$ cat src/rtl/uart_fast_read_if.sv
// uart_fast_read_if: serial receive line plus the received-byte result bus.
//   rxd          - serial line into the receiver (idle high)
//   word         - last received data byte
//   valid        - one-cycle pulse when a frame completes
//   parity_error - qualified by valid; received parity bit differs from ^word
//   frame_error  - qualified by valid; stop-bit sample was 0
//   busy         - receiver is inside a frame
// slave modport is the receiver's view; master modport is the line driver / consumer.
interface uart_fast_read_if;
    logic       rxd;
    logic [7:0] word;
    logic       valid;
    logic       parity_error;
    logic       frame_error;
    logic       busy;

    modport master (
        output rxd,
        input  word, valid, parity_error, frame_error, busy
    );

    modport slave (
        input  rxd,
        output word, valid, parity_error, frame_error, busy
    );
endinterface

$ cat src/rtl/uart_fast_read.sv
// uart_fast_read: UART receiver for 11-bit frames (start 0, 8 data bits LSB
// first, even parity, stop 1). Samples each bit once at HALF + k*N cycles after
// the first low sample seen in IDLE; no oversampling or synchroniser.
// Ports:
//   clk   - sole clock, rising edge
//   reset - synchronous, active high
//   rx    - uart_fast_read_if.slave: rxd in; word/valid/parity_error/
//           frame_error/busy out
module uart_fast_read #(
    parameter int unsigned CLKS_PER_BIT = 1
) (
    input  logic              clk,
    input  logic              reset,
    uart_fast_read_if.slave   rx
);

    localparam int unsigned HALF      = (CLKS_PER_BIT - 1) / 2;
    localparam logic [7:0]  LAST      = 8'(CLKS_PER_BIT - 1);
    // START is entered one cycle after t0, so its sample lands at count HALF-1.
    localparam logic [7:0]  HALF_LAST = 8'((HALF == 0) ? 0 : HALF - 1);

    typedef enum logic [2:0] {
        IDLE,
        START,
        DATA,
        PARITY,
        STOP,
        WAIT_HIGH
    } state_t;

    state_t     state, state_n;
    logic [7:0] cnt, cnt_n;
    logic [2:0] idx, idx_n;
    logic [7:0] sreg, sreg_n;
    logic       par, par_n;
    logic [7:0] word_r, word_n;
    logic       valid_r, valid_n;
    logic       pe_r, pe_n;
    logic       fe_r, fe_n;

    always_ff @(posedge clk) begin
        if (reset) begin
            state   <= IDLE;
            cnt     <= '0;
            idx     <= '0;
            sreg    <= '0;
            par     <= 1'b0;
            word_r  <= '0;
            valid_r <= 1'b0;
            pe_r    <= 1'b0;
            fe_r    <= 1'b0;
        end else begin
            state   <= state_n;
            cnt     <= cnt_n;
            idx     <= idx_n;
            sreg    <= sreg_n;
            par     <= par_n;
            word_r  <= word_n;
            valid_r <= valid_n;
            pe_r    <= pe_n;
            fe_r    <= fe_n;
        end
    end

    always_comb begin
        state_n = state;
        cnt_n   = cnt;
        idx_n   = idx;
        sreg_n  = sreg;
        par_n   = par;
        word_n  = word_r;
        valid_n = 1'b0;
        pe_n    = pe_r;
        fe_n    = fe_r;

        case (state)
            IDLE: begin
                if (!rx.rxd) begin
                    cnt_n = '0;
                    idx_n = '0;
                    // With HALF = 0 this low sample is itself the start sample.
                    if (HALF == 0) state_n = DATA;
                    else           state_n = START;
                end
            end

            START: begin
                if (cnt == HALF_LAST) begin
                    cnt_n = '0;
                    idx_n = '0;
                    if (!rx.rxd) state_n = DATA;
                    else         state_n = IDLE;   // glitch: false start
                end else begin
                    cnt_n = cnt + 8'd1;
                end
            end

            DATA: begin
                if (cnt == LAST) begin
                    cnt_n  = '0;
                    // Shift in from the MSB side so bit 0 ends up at sreg[0].
                    sreg_n = {rx.rxd, sreg[7:1]};
                    idx_n  = idx + 3'd1;
                    if (idx == 3'd7) state_n = PARITY;
                end else begin
                    cnt_n = cnt + 8'd1;
                end
            end

            PARITY: begin
                if (cnt == LAST) begin
                    cnt_n   = '0;
                    par_n   = rx.rxd;
                    state_n = STOP;
                end else begin
                    cnt_n = cnt + 8'd1;
                end
            end

            STOP: begin
                if (cnt == LAST) begin
                    cnt_n   = '0;
                    word_n  = sreg;
                    valid_n = 1'b1;
                    pe_n    = par ^ (^sreg);
                    fe_n    = !rx.rxd;
                    // A low stop means a break may be in progress; wait for idle.
                    state_n = rx.rxd ? IDLE : WAIT_HIGH;
                end else begin
                    cnt_n = cnt + 8'd1;
                end
            end

            WAIT_HIGH: begin
                if (rx.rxd) state_n = IDLE;
            end

            default: state_n = IDLE;
        endcase
    end

    assign rx.word         = word_r;
    assign rx.valid        = valid_r;
    assign rx.parity_error = pe_r;
    assign rx.frame_error  = fe_r;
    assign rx.busy         = (state == START) || (state == DATA) ||
                             (state == PARITY) || (state == STOP);

endmodule

$ cat src/flat_wrapper.sv
// flat-port wrapper written by rule: the top's interface ports become plain ports
module uart_fast_read_flat 
#(
    parameter int unsigned CLKS_PER_BIT = 1
)
  (clk, reset, rx_rxd, rx_word, rx_valid, rx_parity_error, rx_frame_error, rx_busy);
  uart_fast_read_if rx_i ();
  input  logic clk;
  input  logic reset;
  input wire logic [$bits(rx_i.rxd)-1:0] rx_rxd;
  output wire logic [$bits(rx_i.word)-1:0] rx_word;
  output wire logic [$bits(rx_i.valid)-1:0] rx_valid;
  output wire logic [$bits(rx_i.parity_error)-1:0] rx_parity_error;
  output wire logic [$bits(rx_i.frame_error)-1:0] rx_frame_error;
  output wire logic [$bits(rx_i.busy)-1:0] rx_busy;
  assign rx_i.rxd = rx_rxd;
  assign rx_word = rx_i.word;
  assign rx_valid = rx_i.valid;
  assign rx_parity_error = rx_i.parity_error;
  assign rx_frame_error = rx_i.frame_error;
  assign rx_busy = rx_i.busy;
  uart_fast_read #(.CLKS_PER_BIT(CLKS_PER_BIT)) u_core (.clk(clk), .reset(reset), .rx(rx_i));
endmodule
$ cat config.mk
export PLATFORM = ihp-sg13g2
export DESIGN_NAME = uart_fast_read_flat
export DESIGN_NICKNAME = d
export VERILOG_FILES = /design/src/rtl/uart_fast_read_if.sv /design/src/rtl/uart_fast_read.sv /design/src/flat_wrapper.sv
export SDC_FILE = /design/constraint.sdc
export NUM_CORES = 1
export LEC_CHECK = 0
export BUFFER_PORTS_ARGS = -buffer_cell sg13g2_buf_2
export CELL_PAD_IN_SITES_DETAIL_PLACEMENT = 1
export CELL_PAD_IN_SITES_GLOBAL_PLACEMENT = 2
export CORE_ASPECT_RATIO = 2
export CORE_UTILIZATION = 36
export CTS_BUF_LIST = sg13g2_buf_16
export CTS_CLUSTER_DIAMETER = 100
export DETAILED_ROUTE_END_ITERATION = 8
export PLACE_DENSITY_LB_ADDON = 0.1
export SYNTH_ARGS = -nofsm -noshare
export SYNTH_HDL_FRONTEND = slang
export SYNTH_SLANG_ARGS = --single-unit
$ cat constraint.sdc
create_clock -name clk -period 1.1 [get_ports clk]
set_input_delay 0.11 -clock clk [delete_from_list [all_inputs] [get_ports clk]]
set_output_delay 0.11 -clock clk [all_outputs]
set_load 0.01 [all_outputs]
Word level (Yosys, flattened, before mapping) --
Cells that the tools add are included.
Word-level totals: flip-flop bits (word level) 34, input bits 3, output and inout port bits 12, word-level logic and storage cells 61
Cells by class: $add $sub $neg 2, equality and inequality tests 13, multiplexer cells 18, bitwise gates (word level) 2, reductions and logical operators 17
Operators by type and width (count):
- 2-to-1 mux 3 bit | 11
- one-hot mux 3 bit (6 select lines) | 1
- 2-to-1 mux 8 bit | 2
- one-hot mux 8 bit (2 select lines) | 1
- inequality test 2 x 1 -> 1 bit (second input constant) | 5
- == test 3 bit (second input constant) | 3
- one-hot mux 3 bit (3 select lines) | 1
- adder 8 x 1 -> 8 bit (second input constant) | 1
- logical NOT 8 bit | 1
- AND reduction 2 bit | 4
- XOR reduction 8 bit | 1
- AND reduction 7 bit | 1
- == test 3 x 2 -> 1 bit (second input constant) | 2
- inequality test 2 bit (second input constant) | 2
- AND reduction 4 bit | 1
- OR reduction 4 bit | 1
- adder 3 x 1 -> 3 bit (second input constant) | 1
- == test 3 x 1 -> 1 bit (second input constant) | 1
- logical NOT 3 bit | 1
- logical OR 1 bit | 3
- nonzero test 3 bit | 1
- 2-to-1 mux 2 bit | 1
- nonzero test 2 bit | 1
- OR reduction 2 bit | 1
- other kinds (4) | 4

Depth between registers and ports, before layout --
Gate-level depths: netlist of the first run.
word-level depth 4, depth in mapped cells 7, gate-level depth less buffers 5

Least setup slack after synthesis of the first run --
Ideal clock, no wire load.
path kind register to register, start point register u_core.cnt[0], end point register u_core.state[0], library setup time 126 ps, arrival time 996 ps, data required time 974 ps, path slack -22 ps, cell stages (with the launch flop) 8, buffers on the path 2, clock period less this slack 1122 ps, path through dfrbpq_1 nor4_2 and2_1 buf_8 and2_1 buf_8 nand4_1 a21oi_1
Between the ends: cells in the longest elaborated chain, start to end 3, elaborated cells between the ends (all ways) 6, those cells by class eq/ne: 4; reduce/logical: 2
Ends and longest elaborated chain:
- start: declaration | line uart_fast_read.sv:32 | logic [7:0] cnt, cnt_n;
- start signal: assignment | line uart_fast_read.sv:54 | cnt <= cnt_n;
- logical NOT 8 bit (*)
- inequality test 2 x 1 -> 1 bit (no line)
- AND reduction 7 bit (no line) (*)
- end signal: assignment | line uart_fast_read.sv:53 | state <= state_n;
- end: declaration | line uart_fast_read.sv:31 | state_t state, state_n;
Mark *: on every way between the ends. The rest lies on a longest branch, timed or not. A chain may end at the register's enable or synchronous reset.

Final worst setup path of the first run --
start point register u_core.cnt[3], end point register u_core.idx[2]
Between the ends: cells in the longest elaborated chain, start to end 3, elaborated cells between the ends (all ways) 4, those cells by class eq/ne: 2; reduce/logical: 2
Ends and longest elaborated chain:
- logical NOT 8 bit (*) | line uart_fast_read.sv:88, uart_fast_read.sv:99
- inequality test 2 x 1 -> 1 bit (no line)
- AND reduction 4 bit (no line) (*)
- end signal: assignment | line uart_fast_read.sv:55 | idx <= idx_n;
- end: declaration | line uart_fast_read.sv:33 | logic [2:0] idx, idx_n;
Marked as above.

==> qor.yml, run 1 <==
run_status: "finished, violations left"
violations: "negative setup slack"
via_count: 1588
io_pins: 15
drive_gt1_frac: 0.2347
routed_wl_um: 7062
cp.arrival_ps: 1160
nFillCells: 635
core_mm2: 0.008891
die_w_um: 102.5
critical_path_required_ps: 1120
yosysWarnings: 1
timing.final.ws_setup_ps: -45.25
netlist-cell-type-count: 28
htreeDepth: 3
hold_violations: 0
ir_drop_v: 0.004409
gp_congestion: 0.4549
dp_slack_ps: -112.8
grt_max_degree: 9
n_tap_cell: 0
syn_avg_cell_area_um2: 16.75
fin_worst_skew_ps: 2.579
place_area_mm2: 0.003774
fp.dieArea_mm2: 0.01743
grt.overflow.total: 0
cts_root_buf: "buf_16"
setup_viol: 20
grt_pass1_wl_um: 11390
finalNonFillerCells: 294
setup.reg_to_reg.worst_slack_ps: -50
port_buffers: 14
start_util: 0.3692
ant_nets: 0
layout_commonest_cell: "buf_1"
ctsLongestPathBuffers: 2
dpl.cell_count: 270
syn_area_mm2: 0.003282
ys_ff_latch: 34
final_core_util: 0.4988
crit_path_end_kind: "register"
grt_pass1_vias: 1657
layout_common_cells: "36 x buf_1, 34 x tiehi, 29 x dfrbpq_1, 28 x nand2_1, 25 x a21oi_1"
hpwl_um: 5582
maxSlewHeadroom: 0.9063
fp-row-count: 35
tightestPinTransition_ps: 234.9
start_kind: "register"
cts.clk_slew.worst_paths_ps: 20
fp.dieH_um: 170.0
netlist_instances: 196
maxCapViolations: 0
synthToLayoutAreaGrowth_pct: 35.10
antenna_found_initial: 0
drt_iter0_markers: 87
fin_area_mm2: 0.004434
drc: 0
seq_area_frac_synth: 0.5075
cts_hold_buf: 0
cts_made_buffers: 9
rsz0062_at_grt: "true"
slew_violations: 0
drv_fanout: 0
routed_via_density: 5.401
finalCritPeriodShare: 1.041
tritoncts: "done"
wire_per_inst_um: 24.02
worstSetupPathType: "reg -> reg"
num-nets-final: 293
period_minus_slack_ps: 1145
power_density_mw_per_mm2: 787.0
synth_flop_cell: "dfrbpq_1"
timing.fmax_mhz: 873.2
diodes: 0
path_max_fanout: 5
hp-class: "in -> reg"
clock_latency_ps: 160
clock_sinks: 34
p_leak_nw: 271.8
grt_usage: 0.06271
drt_first_pass_iters: 4
[state kept, by name (all words and copies together), names as in the netlist]
register and cells:
u_core.sreg 8, u_core.par 1, u_core.rx.parity_error 1, u_core.cnt 8, u_core.idx 3, u_core.rx.word 8
u_core.rx.valid 1, u_core.state 3, u_core.rx.frame_error 1
[cells in the mapped netlist (all sizes together), types with 3 or more instances]
library cell  count  area [µm²]
a21oi            33       299.4
and2             12       108.9
and3              3       38.10
buf              12       177.8
dfrbpq           34        1666
inv               5       27.22
mux2              3       54.43
nand2            37       272.2
nand3             5       45.36
nand3b            3       38.10
nand4             6       65.32
nor2              8       58.06
nor3              3       27.22
nor4              6       87.09
o21ai             7       63.50
xnor2            10       145.2
[worst max-delay path: stages (launching register included)]
cell	delay, ps
dfrbpq_2	190
nor4_2	220
and2_2	190
and2_2	140
nand3_1	100
a221oi_1	160
[through the flow]
stage          power [mW]  TNS (ps)  hold slack [ps]
4_1_cts             3.505    -363.5            129.4
3_3_place_gp        1.810     -1279            288.6
3_5_place_dp        1.811     -1421            299.3
5_1_grt             3.586     -2459            135.4
6_report            3.490    -433.9            126.0
2_1_floorplan       1.785         0            237.5
[kinds of logic (layout without fill, tap and decap cells)]
| kind of cell | Yosys count | count (layout) | share of synthesized area |
|---|---|---|---|
| simple gates | 89 | 89 | 0.2477 |
| xor+xnor | 11 | 11 | 0.04865 |
| other cells | 1 | 34 | 0.002211 |
| flops | 34 | 34 | 0.5075 |
| compound gates | 41 | 41 | 0.1150 |
| buf+inv | 17 | 82 | 0.06247 |
| mux | 3 | 3 | 0.01658 |
[per-layer routing]
layer | vias up | wire length [µm] | track usage
Metal1 | 865 | - | -
Metal2 | 712 | 4964 | 0.2080
Metal5 | - | 0 | 0
Metal3 | 11 | 2036 | 0.06436
Metal4 | 0 | 62 | 0
[worst paths after layout]
check	start	end	cells past startpoint
max reg2reg	u_core.cnt[3]	u_core.idx[2]	5
max	u_core.cnt[3]	u_core.idx[2]	5
min reg2reg	u_core.rx.word[5]	u_core.rx.word[5]	2
min	reset	u_core.state[2]	2
[power by group]
group | switching [mW] | internal, mW | total (mW)
Sequential | 0.00848 | 1.69 | 1.70
Combinational | 0.0746 | 0.0444 | 0.119
Clock | 0.470 | 1.20 | 1.67
Total | 0.553 | 2.94 | 3.49
[final cells by class]
| type | count | area, µm² | share of cell area |
|---|---|---|---|
| Multi-Input combinational cell | 144 | 1517 | 0.3421 |
| Clock inverter | 6 | 32.66 | 0.007365 |
| Timing Repair Buffer | 62 | 528.0 | 0.1191 |
| Sequential cell | 34 | 1675 | 0.3777 |
| Tie cell | 34 | 246.8 | 0.05565 |
| Inverter | 5 | 27.22 | 0.006137 |
| Clock buffer | 9 | 408.2 | 0.09206 |
[timing repair]
action,4_1_cts,5_1_grt
endpoints found under the setup margin,24,32
cloned,0,0
setup buffers,6,5
resized for setup,10,26
pin swaps,9,18
(Power assumes the default switching activity.)
==> inputs of run 2 (changes only) <==
Settings changed: BUFFER_PORTS_ARGS -buffer_cell sg13g2_buf_2 to not set, CORE_UTILIZATION 36 to 38, DONT_BUFFER_PORTS set to 1.
==> qor.yml, run 2 (synthesis results as in run 1) <==
maxCapViolations: 0
fp.dieArea_mm2: 0.01676
power_density_mw_per_mm2: 781.7
via_count: 1538
core_mm2: 0.008390
routed_wl_um: 6943
place_area_mm2: 0.003591
grt_usage: 0.06188
ir_drop_v: 0.01048
setup_viol: 4
n_tap_cell: 0
top_usage_layer: "Metal2"
port_buffers: 0
routed-wl-metal3_um: 1974
drv_fanout: 0
clock_latency_ps: 160
htreeDepth: 3
grtUsagemetal4: 0
timing.fmax_mhz: 883.2
grt.overflow.total: 0
critical_path_required_ps: 1140
multi_input_area_mm2: 0.001577
ant_nets: 0
fp.dieH_um: 166.4
crit_path_end_kind: "register"
io_pins: 15
ctsLongestPathBuffers: 2
start_util: 0.3912
gp_congestion: 0.4418
antenna_found_initial: 0
wl_metal2_um: 4726
tightestPinTransition_ps: 185.7
drc: 0
wire_per_inst_um: 24.97
fin_area_mm2: 0.004433
tritoncts: "done"
maxSlewHeadroom: 0.9259
dpl.cell_count: 247
cts.clk_slew.worst_paths_ps: 20
grt_pass1_wl_um: 10840
cp.arrival_ps: 1170
diodes: 0
drt_iter0_markers: 99
routed_via_density: 5.532
run_status: "finished, violations left"
period_minus_slack_ps: 1132
finalNonFillerCells: 278
cts_hold_buf: 0
fin_worst_skew_ps: 2.730
register_area_mm2: 0.001680
hp-class: "in -> reg"
p_leak_nw: 247.2
layout_commonest_cell: "tiehi"
grt_max_degree: 32
synthToLayoutAreaGrowth_pct: 35.05
cts_root_buf: "buf_16"
rsz0062_at_grt: "true"
wl_metal4_um: 242
hold_violations: 0
hpwl_um: 5057
grt_util_metal3: 0.06468
drt_first_pass_iters: 4
die_w_um: 100.7
nFillCells: 570
slew_violations: 0
hold_ws_ps: 5.357
start_kind: "register"
num-nets-final: 277
gr-usage-metal2: 0.1941
timing.final.ws_setup_ps: -32.20
cts_made_buffers: 9
violations: "negative setup slack"
clock_sinks: 34
worstSetupPathType: "reg -> reg"
grt_pass1_vias: 1568
path_max_fanout: 5
dp_slack_ps: -165.9
fp-row-count: 34
drive_gt1_frac: 0.2842
finalCritPeriodShare: 1.029
layout_common_cells: "34 x tiehi, 30 x buf_1, 26 x dfrbpq_1, 20 x a21oi_1, 20 x nand2_2"
-- run 2: final cells by class --
class / instances / share of cell area
timing repair buffer: 46 / 0.1040
clock inverter: 6 / 0.007368
multi-input combinational: 144 / 0.3557
sequential: 34 / 0.3790
tie: 34 / 0.05567
inverter: 5 / 0.006140
clock buffer: 9 / 0.09210
-- run 2: worst max-delay path, cell delays in order (launching register included) --
cell	delay (ps)
dfrbpq_2	190
nor4_2	190
buf_1	110
nand4_1	110
buf_4	120
nor3_2	110
mux2_1	120
nand2b_1	60
-- run 2: path summary, 6_finish.rpt --
kind	end	cells past startpoint	startpoint	slack, ps
max	u_core.rx.parity_error	7	u_core.cnt[3]	-30
min reg2reg	u_core.state[0]	2	u_core.idx[2]	310
max reg2reg	u_core.rx.parity_error	7	u_core.cnt[3]	-30
min	u_core.sreg[5]	1	reset	5
-- run 2: repair_timing --
| item | 4_1_cts | 5_1_grt |
|---|---|---|
| setup endpoints to repair | 28 | 32 |
| gates resized for setup | 16 | 47 |
| pin swaps | 11 | 17 |
| setup buffers | 14 | 2 |
-- run 2: per-stage QoR --
stage / setup TNS (ps) / power (mW) / util
detailed placement: -1991 / 1.788 / 0.4280
global route: -1097 / 3.562 / 0.5283
CTS: -59.35 / 3.463 / 0.5006
floorplan: 0 / 1.785 / -
global placement: -1584 / 1.786 / 0.4280
finish: -72.40 / 3.465 / 0.5283
-- run 2: routing by layer --
layer | up-vias | part of all wire
Metal5 | - | 0
Metal4 | 0 | 0.035
Metal3 | 30 | 0.28
Metal2 | 679 | 0.68
Metal1 | 829 | -
-- run 2: power by group --
part	switching [mW]	internal, mW
clock network	0.459	1.20
logic	0.0610	0.0421
registers	0.00996	1.69
total	0.530	2.94
==> inputs of run 3 (changes only) <==
Settings changed: CORE_UTILIZATION 38 to 42, REMOVE_ABC_BUFFERS set to 1.
Clock period 1.1 ns to 1.17 ns, I/O delays scaled along.
==> qor.yml, run 3 (synthesis results as in run 1) <==
ctsLongestPathBuffers: 2
r2r-start: "u_core.cnt[1]"
tritoncts: "done"
drt_iter0_markers: 95
diodes: 0
p_switching_uw: 464.0
cts_made_buffers: 9
ant_nets: 0
grt_max_degree: 32
fin_worst_skew_ps: 1.614
finalCritPeriodShare: 0.9776
hold_start: "reset"
io_pins: 15
path_max_fanout: 3
layout_common_cells: "35 x nand2_1, 34 x tiehi, 31 x a21oi_1, 31 x dfrbpq_1, 20 x buf_1"
rsz0062_at_grt: "true"
drc: 0
clock_sinks: 34
holdPathStages: 1
wl_metal4_um: 92
timing.fmax_mhz: 874.3
routed_via_density: 5.569
num-nets-final: 261
fp.dieH_um: 160.0
grt_pass1_wl_um: 9820
seq_power_share: 0.498
wl_metal2_um: 4173
worstRegToRegCells: 7
grt.overflow.total: 0
start_util: 0.4382
layout_commonest_cell: "nand2_1"
hp-class: "in -> reg"
setup.reg_to_reg.worst_slack_ps: 30
period_minus_slack_ps: 1144
maxSlewHeadroom: 0.9271
hold_end: "u_core.state[2]"
intPower_mw: 2.747
gp_congestion: 0.4554
slew_violations: 0
routed_wl_um: 6145
core_mm2: 0.007490
hold_ws_ps: 15.39
power_density_mw_per_mm2: 789.0
dpl.cell_count: 240
fp-row-count: 32
setup_viol: 0
finalNonFillerCells: 262
wire_per_inst_um: 23.45
drt_first_pass_iters: 4
via_count: 1459
n_tap_cell: 0
combPwrFrac: 0.024
swShare: 0.1445
start_kind: "register"
grt_pass1_vias: 1480
maxCapViolations: 0
drive_gt1_frac: 0.1298
worstReg2RegEnd: "u_core.rx.parity_error"
critical_path_required_ps: 1210
port_buffers: 0
die_w_um: 97.51
htreeDepth: 3
p_leak_nw: 207.7
drv_fanout: 0
cp.arrival_ps: 1180
routed-wl-metal3_um: 1880
fp.dieArea_mm2: 0.01560
ir_drop_v: 0.01068
cts.clk_slew.worst_paths_ps: 20
cts_root_buf: "buf_16"
synthToLayoutAreaGrowth_pct: 23.99
hpwl_um: 4674
grt_usage: 0.05930
hold_violations: 0
worstSetupPathType: "reg -> reg"
run_status: "complete, no violations"
clock_latency_ps: 160
crit_path_end_kind: "register"
clockPowerShare: 0.478
antenna_found_initial: 0
tightestPinTransition_ps: 182.7
==> run 3: cell types whose count changed in the layout (fill, tap and decap cells not counted), moves of 2 or more <==
| cell | change |
|---|---|
| nor2_1 | +2 |
| nand2_2 | -18 |
| nand2_1 | +18 |
| nor2_2 | -2 |
| a21oi_1 | +11 |
| buf_8 | -6 |
| dfrbpq_1 | +5 |
| a21oi_2 | -11 |
| dfrbpq_2 | -5 |
| buf_1 | -10 |
==> run 3: critical path, stage by stage, from the launching register on <==
cell and delay [ps]:
dfrbpq_2 180, nor4_2 170, buf_2 130, nand4_1 150, buf_1 110, nor3_2 80
mux2_1 120, nand2b_1 70
==> run 3: how the worst max path moves through the flow <==
stage / endpoint / startpoint / slack (ps) / cells after the start
5_1_grt: u_core.rx.parity_error / u_core.cnt[1] / -40 / 7
3_5_place_dp: u_core.rx.word[2] / u_core.cnt[1] / -40 / 6
3_3_place_gp: u_core.rx.word[3] / u_core.cnt[1] / 30 / 6
6_report: u_core.rx.parity_error / u_core.cnt[1] / 30 / 7
4_1_cts: u_core.rx.word[2] / u_core.cnt[1] / 1 / 6
2_1_floorplan: u_core.rx.parity_error / u_core.cnt[0] / -110 / 5
==> run 3: power groups by stage <==
stage	registers, mW	logic, mW	clock network [mW]
2_1_floorplan	1.61	0.0505	0
3_3_place_gp	1.61	0.0707	0
3_5_place_dp	1.61	0.0722	0
4_1_cts	1.60	0.0730	1.55
5_1_grt	1.60	0.0894	1.61
6_report	1.60	0.0786	1.53
==> run 3: cell type report <==
cell class	count	area (µm²)
Fill cell	514	3420
Sequential cell	34	1671
Multi-Input combinational cell	144	1432
Clock buffer	9	408.2
Timing Repair Buffer	30	252.2
Tie cell	34	246.8
Clock inverter	6	32.66
Inverter	5	27.22
==> run 3: routing by layer <==
layer   part of all wire  track usage  up-vias
Metal1                 -            -      789
Metal2              0.68       0.1897      647
Metal3              0.31      0.06260       23
Metal4             0.015            0        0
Metal5                 0            0        -
==> run 3: what timing repair did <==
| item | 4_1_cts | 5_1_grt |
|---|---|---|
| hold buffers | 0 | 0 |
| setup buffers | 0 | 7 |
| setup endpoints to repair | 3 | 26 |
| pin swaps | 0 | 4 |
| endpoints found under the hold margin | 0 | 0 |
| gates resized for setup | 2 | 14 |
==> run 3: per-stage QoR <==
stage,total power [mW],utilization,cell area [µm²],worst slack [ps],TNS [ps]
after floorplan,1.656,-,3344,-111.5,-135.1
after detailed placement,1.679,0.4704,3524,-41.82,-47.44
final,3.211,0.5434,4070,26.25,0
after CTS,3.224,0.5298,3968,1.007,0
after global placement,1.677,0.4704,3524,28.26,0
after global routing,3.300,0.5434,4070,-41.81,-74.29
